## config.mk

```make
export PLATFORM = ihp-sg13g2
export DESIGN_NAME = sel_mux_pipe_flat
export DESIGN_NICKNAME = d
export VERILOG_FILES = /design/src/rtl/cpu_pipe_pkg.sv /design/src/rtl/sel_mux_pipe_if.sv /design/src/rtl/pipe_skid_reg.sv /design/src/rtl/sel_mux_pipe.sv /design/src/flat_wrapper.sv
export SDC_FILE = /design/constraint.sdc
export NUM_CORES = 1
export LEC_CHECK = 0
export ABC_AREA = 1
export BUFFER_PORTS_ARGS = -buffer_cell sg13g2_buf_2
export CORE_AREA = 22 22 85 88
export CTS_CLUSTER_DIAMETER = 150
export DETAILED_ROUTE_END_ITERATION = 12
export DIE_AREA = 0 0 107 110
export PLACE_DENSITY = 0.67
export SETUP_SLACK_MARGIN = 0.4
export SYNTH_ARGS = -nofsm -noshare
export SYNTH_HDL_FRONTEND = slang
export SYNTH_SLANG_ARGS = --single-unit
```

## constraint.sdc

```tcl
create_clock -name clk -period 2.39 [get_ports clk]
set_clock_uncertainty 0.15 [all_clocks]
set_input_delay 0 -clock clk [delete_from_list [all_inputs] [get_ports clk]]
set_output_delay 0 -clock clk [all_outputs]
set_load 0.02 [all_outputs]
```

## src/rtl/cpu_pipe_pkg.sv

```systemverilog
// Shared definitions for CPU pipeline-boundary stages: the skid buffer state
// encoding and the width of the {err, sel, data} entry they carry.
package cpu_pipe_pkg;

   // Skid buffer occupancy states; 2'd3 is never entered and recovers to EMPTY.
   localparam logic [1:0] ST_EMPTY = 2'd0;
   localparam logic [1:0] ST_FULL  = 2'd1;
   localparam logic [1:0] ST_SKID  = 2'd2;

   // Width of one stored entry {err, sel, data}.
   function automatic int entry_width(input int width, input int sel_w);
      return width + sel_w + 1;
   endfunction

endpackage

```

## src/rtl/sel_mux_pipe_if.sv

```systemverilog
// Handshake bundle for the select stage: input-side valid/ready with select and
// packed channel data, output-side valid/ready with the registered result, and flush.
interface sel_mux_pipe_if #(
   parameter int WIDTH  = 5,
   parameter int NUM_IN = 2,
   parameter int SEL_W  = $clog2(NUM_IN)
);
   logic                    flush;
   logic                    in_valid;
   logic                    in_ready;
   logic [SEL_W-1:0]        in_sel;
   logic [NUM_IN*WIDTH-1:0] in_data;
   logic                    out_valid;
   logic                    out_ready;
   logic [WIDTH-1:0]        out_data;
   logic [SEL_W-1:0]        out_sel;
   logic                    out_err;

   // Stage view: consumes the input side, produces the output side.
   modport slave (
      input  flush, in_valid, in_sel, in_data, out_ready,
      output in_ready, out_valid, out_data, out_sel, out_err
   );

   // Environment view: upstream producer plus downstream consumer.
   modport master (
      output flush, in_valid, in_sel, in_data, out_ready,
      input  in_ready, out_valid, out_data, out_sel, out_err
   );
endinterface

```

## src/rtl/pipe_skid_reg.sv

```systemverilog
// Generic two-entry skid buffer. The out register feeds the downstream directly;
// the skid register catches the one extra entry accepted while the downstream
// stalls, so in_ready never depends combinationally on out_ready.
module pipe_skid_reg
   import cpu_pipe_pkg::*;
#(
   parameter int PAYLOAD_W = 8
) (
   input  logic                 clk,
   input  logic                 rst,
   input  logic                 flush,
   input  logic                 in_valid,
   output logic                 in_ready,
   input  logic [PAYLOAD_W-1:0] in_payload,
   output logic                 out_valid,
   input  logic                 out_ready,
   output logic [PAYLOAD_W-1:0] out_payload
);

   logic [1:0]           state_r;
   logic [1:0]           state_nxt_s;
   logic [PAYLOAD_W-1:0] out_r;
   logic [PAYLOAD_W-1:0] skid_r;
   logic                 out_valid_r;
   logic                 accept_s;
   logic                 drain_s;
   logic                 load_out_new_s;
   logic                 load_out_skid_s;
   logic                 load_skid_s;

   // Ready is a decode of the state register alone, held low during reset.
   assign in_ready    = !rst && ((state_r == ST_EMPTY) || (state_r == ST_FULL));
   assign accept_s    = in_valid && in_ready;
   assign drain_s     = out_valid_r && out_ready;
   assign out_valid   = out_valid_r;
   assign out_payload = out_r;

   // Next-state and register load selection from accept/drain events.
   always_comb begin
      state_nxt_s     = state_r;
      load_out_new_s  = 1'b0;
      load_out_skid_s = 1'b0;
      load_skid_s     = 1'b0;
      case (state_r)
         ST_EMPTY: begin
            if (accept_s) begin
               state_nxt_s    = ST_FULL;
               load_out_new_s = 1'b1;
            end else begin
               state_nxt_s = ST_EMPTY;
            end
         end
         ST_FULL: begin
            if (accept_s && drain_s) begin
               state_nxt_s    = ST_FULL;
               load_out_new_s = 1'b1;
            end else if (accept_s) begin
               state_nxt_s = ST_SKID;
               load_skid_s = 1'b1;
            end else if (drain_s) begin
               state_nxt_s = ST_EMPTY;
            end else begin
               state_nxt_s = ST_FULL;
            end
         end
         ST_SKID: begin
            if (drain_s) begin
               state_nxt_s     = ST_FULL;
               load_out_skid_s = 1'b1;
            end else begin
               state_nxt_s = ST_SKID;
            end
         end
         default: begin
            state_nxt_s = ST_EMPTY;
         end
      endcase
   end

   // State and entry registers; reset clears everything, flush only drops validity.
   always_ff @(posedge clk) begin
      if (rst) begin
         state_r     <= ST_EMPTY;
         out_valid_r <= 1'b0;
         out_r       <= {PAYLOAD_W{1'b0}};
         skid_r      <= {PAYLOAD_W{1'b0}};
      end else if (flush) begin
         state_r     <= ST_EMPTY;
         out_valid_r <= 1'b0;
      end else begin
         state_r     <= state_nxt_s;
         out_valid_r <= (state_nxt_s == ST_FULL) || (state_nxt_s == ST_SKID);
         if (load_out_new_s) begin
            out_r <= in_payload;
         end else if (load_out_skid_s) begin
            out_r <= skid_r;
         end
         if (load_skid_s) begin
            skid_r <= in_payload;
         end
      end
   end

endmodule

```

## src/rtl/sel_mux_pipe.sv

```systemverilog
// N:1 select stage on a pipeline boundary. The mux, range check and default
// substitution happen on the input side; the resulting {err, sel, data} entry
// is stored in a two-entry skid buffer that drives the registered outputs.
module sel_mux_pipe
   import cpu_pipe_pkg::*;
#(
   parameter int               WIDTH       = 5,
   parameter int               NUM_IN      = 2,
   parameter int               SEL_W       = $clog2(NUM_IN),
   parameter logic [WIDTH-1:0] DEFAULT_VAL = {WIDTH{1'b0}}
) (
   input  logic         clk,
   input  logic         rst,
   sel_mux_pipe_if.slave bus
);

   localparam int ENTRY_W = entry_width(WIDTH, SEL_W);

   logic [WIDTH-1:0]   sel_data_s;
   logic               sel_err_s;
   logic [ENTRY_W-1:0] in_entry_s;
   logic [ENTRY_W-1:0] out_entry_s;

   // Channel select; a select matching no channel yields DEFAULT_VAL and err.
   always_comb begin
      sel_data_s = DEFAULT_VAL;
      sel_err_s  = 1'b1;
      for (int i = 0; i < NUM_IN; i++) begin
         if (bus.in_sel == SEL_W'(i)) begin
            sel_data_s = bus.in_data[i*WIDTH +: WIDTH];
            sel_err_s  = 1'b0;
         end else begin
            sel_data_s = sel_data_s;
         end
      end
   end

   assign in_entry_s = {sel_err_s, bus.in_sel, sel_data_s};

   pipe_skid_reg #(
      .PAYLOAD_W (ENTRY_W)
   ) u_skid (
      .clk         (clk),
      .rst         (rst),
      .flush       (bus.flush),
      .in_valid    (bus.in_valid),
      .in_ready    (bus.in_ready),
      .in_payload  (in_entry_s),
      .out_valid   (bus.out_valid),
      .out_ready   (bus.out_ready),
      .out_payload (out_entry_s)
   );

   assign bus.out_err  = out_entry_s[ENTRY_W-1];
   assign bus.out_sel  = out_entry_s[WIDTH +: SEL_W];
   assign bus.out_data = out_entry_s[WIDTH-1:0];

endmodule

```

## src/flat_wrapper.sv

```systemverilog
// flat-port wrapper written by rule: the top's interface ports become plain ports
module sel_mux_pipe_flat import cpu_pipe_pkg::*;
#(
   parameter int               WIDTH       = 5,
   parameter int               NUM_IN      = 2,
   parameter int               SEL_W       = $clog2(NUM_IN),
   parameter logic [WIDTH-1:0] DEFAULT_VAL = {WIDTH{1'b0}}
)
  (clk, rst, bus_flush, bus_in_valid, bus_in_sel, bus_in_data, bus_out_ready, bus_in_ready, bus_out_valid, bus_out_data, bus_out_sel, bus_out_err);
  sel_mux_pipe_if #(.WIDTH(WIDTH), .NUM_IN(NUM_IN), .SEL_W(SEL_W)) bus_i ();
  input  logic clk;
  input  logic rst;
  input wire logic [$bits(bus_i.flush)-1:0] bus_flush;
  input wire logic [$bits(bus_i.in_valid)-1:0] bus_in_valid;
  input wire logic [$bits(bus_i.in_sel)-1:0] bus_in_sel;
  input wire logic [$bits(bus_i.in_data)-1:0] bus_in_data;
  input wire logic [$bits(bus_i.out_ready)-1:0] bus_out_ready;
  output wire logic [$bits(bus_i.in_ready)-1:0] bus_in_ready;
  output wire logic [$bits(bus_i.out_valid)-1:0] bus_out_valid;
  output wire logic [$bits(bus_i.out_data)-1:0] bus_out_data;
  output wire logic [$bits(bus_i.out_sel)-1:0] bus_out_sel;
  output wire logic [$bits(bus_i.out_err)-1:0] bus_out_err;
  assign bus_i.flush = bus_flush;
  assign bus_i.in_valid = bus_in_valid;
  assign bus_i.in_sel = bus_in_sel;
  assign bus_i.in_data = bus_in_data;
  assign bus_i.out_ready = bus_out_ready;
  assign bus_in_ready = bus_i.in_ready;
  assign bus_out_valid = bus_i.out_valid;
  assign bus_out_data = bus_i.out_data;
  assign bus_out_sel = bus_i.out_sel;
  assign bus_out_err = bus_i.out_err;
  sel_mux_pipe #(.WIDTH(WIDTH), .NUM_IN(NUM_IN), .SEL_W(SEL_W), .DEFAULT_VAL(DEFAULT_VAL)) u_core (.clk(clk), .rst(rst), .bus(bus_i));
endmodule
```

==> run summary <==
The run finished with clean final reports. STA classifies the critical path endpoint as a flop. Of the synthesized area, sequential elements account for 43.3%.

TritonCTS built the clock tree. The final critical path takes up 62.6% of the cycle. The finished layout holds 169 standard cells, fillers aside. The run gives 0 as the max-fanout violation count. The count of final max-slew check failures is 0. The floorplan has 17 rows. For the level count of the clock H-tree, the log shows 2.

STA classifies the critical path startpoint as a primary input. The flow inserted 0 tap cells. The tools report the total standard cell area after synthesis as 1700 um^2. The run gives 0 as the antenna violation net count after detailed routing. Data on the critical path arrives at its endpoint at 1.42 ns. For this run, design rule violations remaining after detail routing come to 0.

The final routed wirelength across all metal layers is 2950 um, and the ratio of total power to cell area is 242 nW/um^2. From left edge to right edge, the die measures 107 um. The logs give 808 for the count of vias placed by the detailed router and 119 for the synthesized instance count.

The later pin in the worst-skew pair is clocked with a latency of 0.19 ns. Headroom to the max-slew limit came out at 90.8%. The clock tree root driver cell was buf_2. The maximum number of buffers from clock root to sink is 2. The first-pass detailed-route iteration total was 4; the total leakage power was 129 nW. Summed over its instances, the top area cell type makes up 43.3% of the synthesized netlist area. 25 I/O pins were placed. The first-iteration detailed-routing DRC count is 30, and the upper clock frequency limit is 669 MHz.

The average via count per standard cell is 4.78, and the total of warnings raised by yosys is 1. The global-route wire length before repair is 4980 um, and the mean cell area of the mapped netlist is 14.3 um^2. The transition time at the pin with the least slew margin is 0.230 ns, and the maximum fanout count along the critical path is 2.

The via count of the first global-routing pass was 869; the total of flip-flops plus latches after synthesis was 15. Setup violations remaining at the end of the flow were counted as 0. The cell count after placement was 155. The region available for standard cell placement spans 4040 um^2.

The global-route usage over all layers is 3.97%, and the clock transition at the registers of the reported paths is 0.05 ns. Entering global routing, the biggest net connects 9 pins. The number of CTS-inserted buffers is 5, and the share of cells above drive strength 1 is 33.7%.

The run gives 0 as the post-CTS setup buffer count. The routed wire length per instance works out to 17.5 um. The endpoint required time on the critical path was 2.31 ns. Setup repair after global routing left no endpoint under its margin. The floorplan step defined a die boundary enclosing 11800 um^2.

Number of failing hold endpoints at the final stage: 0. The tightest min-delay check is of the in2reg type. Compared with the post-synthesis result, the final layout area differs by 24.5%. Counting distinct cell types in the post-synthesis netlist gives 18.

Number of antenna violations at the first check in global routing: 0. Detailed placement ended at an HPWL of 2310 um. The run gives 0 as the max-cap violation count. Port buffering added 23 buffers. The remaining global-route overflow was 0. Ranked by total cell area, the synthesized netlist is headed by dfrbpq_1 43%, nor2_2 9.0%, nand2_2 8.3%. The tools report the starting density of the core as 42.0%.

Number of inserted filler cells in the final layout: 247. The die is 110 um tall. The cell type contributing the most total cell area after synthesis was dfrbpq_1. Counting every sink on the clock net gives 15. The tools report the number of nets in the layout as 186. The smallest clock period supported by the final layout is computed as 1.50 ns. For the count of antenna diodes in the layout, the log shows 0. Maximum resistive drop on vdd: 0.00410 V.

Kind of critical path: in2reg. The logs give 0.464 for the placer congestion estimate and 0 ns for the post-route setup TNS.
[critical path, cell delays in order]
cell and delay, ns:
dlygate4sd3_1 0.36, buf_2 0.08, nor2_1 0.05, dlygate4sd3_1 0.38
nor2b_1 0.10, dlygate4sd3_1 0.38, nand2b_1 0.07
[through the flow]
step | hold WS [ns] | power, W | cell area (um^2) | setup WS, ns | util (%)
floorplan | -0.0449 | 0.000394 | 1800 | 1.35 | -
global placement | 0.0612 | 0.000406 | 1930 | 1.23 | 47.8
detailed placement | 0.0625 | 0.000407 | 1930 | 1.19 | 47.8
CTS | 0.00802 | 0.000515 | 2110 | 0.912 | 52.3
global route | 0.0150 | 0.000532 | 2110 | 0.852 | 52.3
finish | 0.0114 | 0.000511 | 2110 | 0.895 | 52.3
[per-layer routing]
layer | wire (um) | track usage (%)
Metal2 | 1770 | 10.7
Metal5 | 0 | 0
Metal4 | 18 | 0
Metal3 | 1160 | 5.76
[Yosys cell counts]
master	count
tiehi	1
buf_4	2
nor2_2	14
nand2_2	13
dfrbpq_1	15
nor2b_1	2
inv_2	1
inv_1	11
nand2_1	14
o21ai_1	12
a21oi_1	7
nand2b_1	7
buf_8	1
buf_1	2
nor2_1	14
nor3_2	1
buf_16	1
tielo	1
[cell families after synthesis]
| kind of cell | after synthesis | share of synthesized area (%) |
|---|---|---|
| AOI/OAI and AO/OA | 19 | 10.2 |
| DFF | 15 | 43.3 |
| other | 2 | 0.856 |
| and+or+nand+nor | 65 | 35.1 |
| buffers and inverters | 18 | 10.6 |
[cells in the final DEF, fill, tap and decap left out]
master and count:
buf_2 28, dfrbpq_1 15, tiehi 15, nor2_2 14, nand2_1 14, nor2_1 14, nand2_2 13, inv_1 12
o21ai_1 12, dlygate4sd3_1 8, nand2b_1 7, a21oi_1 7, buf_1 5, nor2b_1 2, nor3_2 1, inv_2 1
tielo 1
[registers in the layout (all words and copies together), names as in the netlist]
register                   count
u_core.u_skid.out_payload      6
u_core.u_skid.out_valid        1
u_core.u_skid.skid_r           6
u_core.u_skid.state_r          2
[cell type report]
type	instances	area (um^2)	area share (%)
Tie cell	16	116	5.50
Clock inverter	1	5.44	0.258
Timing Repair Buffer	36	376	17.8
Sequential cell	15	735	34.8
Inverter	12	67.1	3.18
Clock buffer	5	45.4	2.15
Multi-Input combinational cell	84	767	36.3
[final timing paths]
| path | startpoint | endpoint | slack (ns) | depth (start not counted) |
|---|---|---|---|---|
| setup / recovery | bus_flush | u_core.u_skid.out_valid$_SDFF_PP0_ | 0.89 | 7 |
| hold / removal | bus_in_data[3] | u_core.u_skid.skid_r[3]$_SDFFE_PP0P_ | 0.01 | 6 |
| setup reg to reg | u_core.u_skid.state_r[1]$_SDFF_PP0_ | u_core.u_skid.skid_r[0]$_SDFFE_PP0P_ | 1.08 | 8 |
| hold reg to reg | u_core.u_skid.skid_r[0]$_SDFFE_PP0P_ | u_core.u_skid.skid_r[0]$_SDFFE_PP0P_ | 0.17 | 2 |
[where the power goes]
part	switching, W	total, W	internal [W]
clock	0.0000600	0.000103	0.0000426
combinational	0.0000335	0.0000603	0.0000268
sequential	0.00000196	0.000348	0.000346
total	0.0000955	0.000511	0.000416
[repair_timing]
action	4_1_cts	5_1_grt
endpoints found under the hold margin	10	0
gates resized for setup	0	0
hold buffers	8	0
Power figures use the tool's default switching activity.
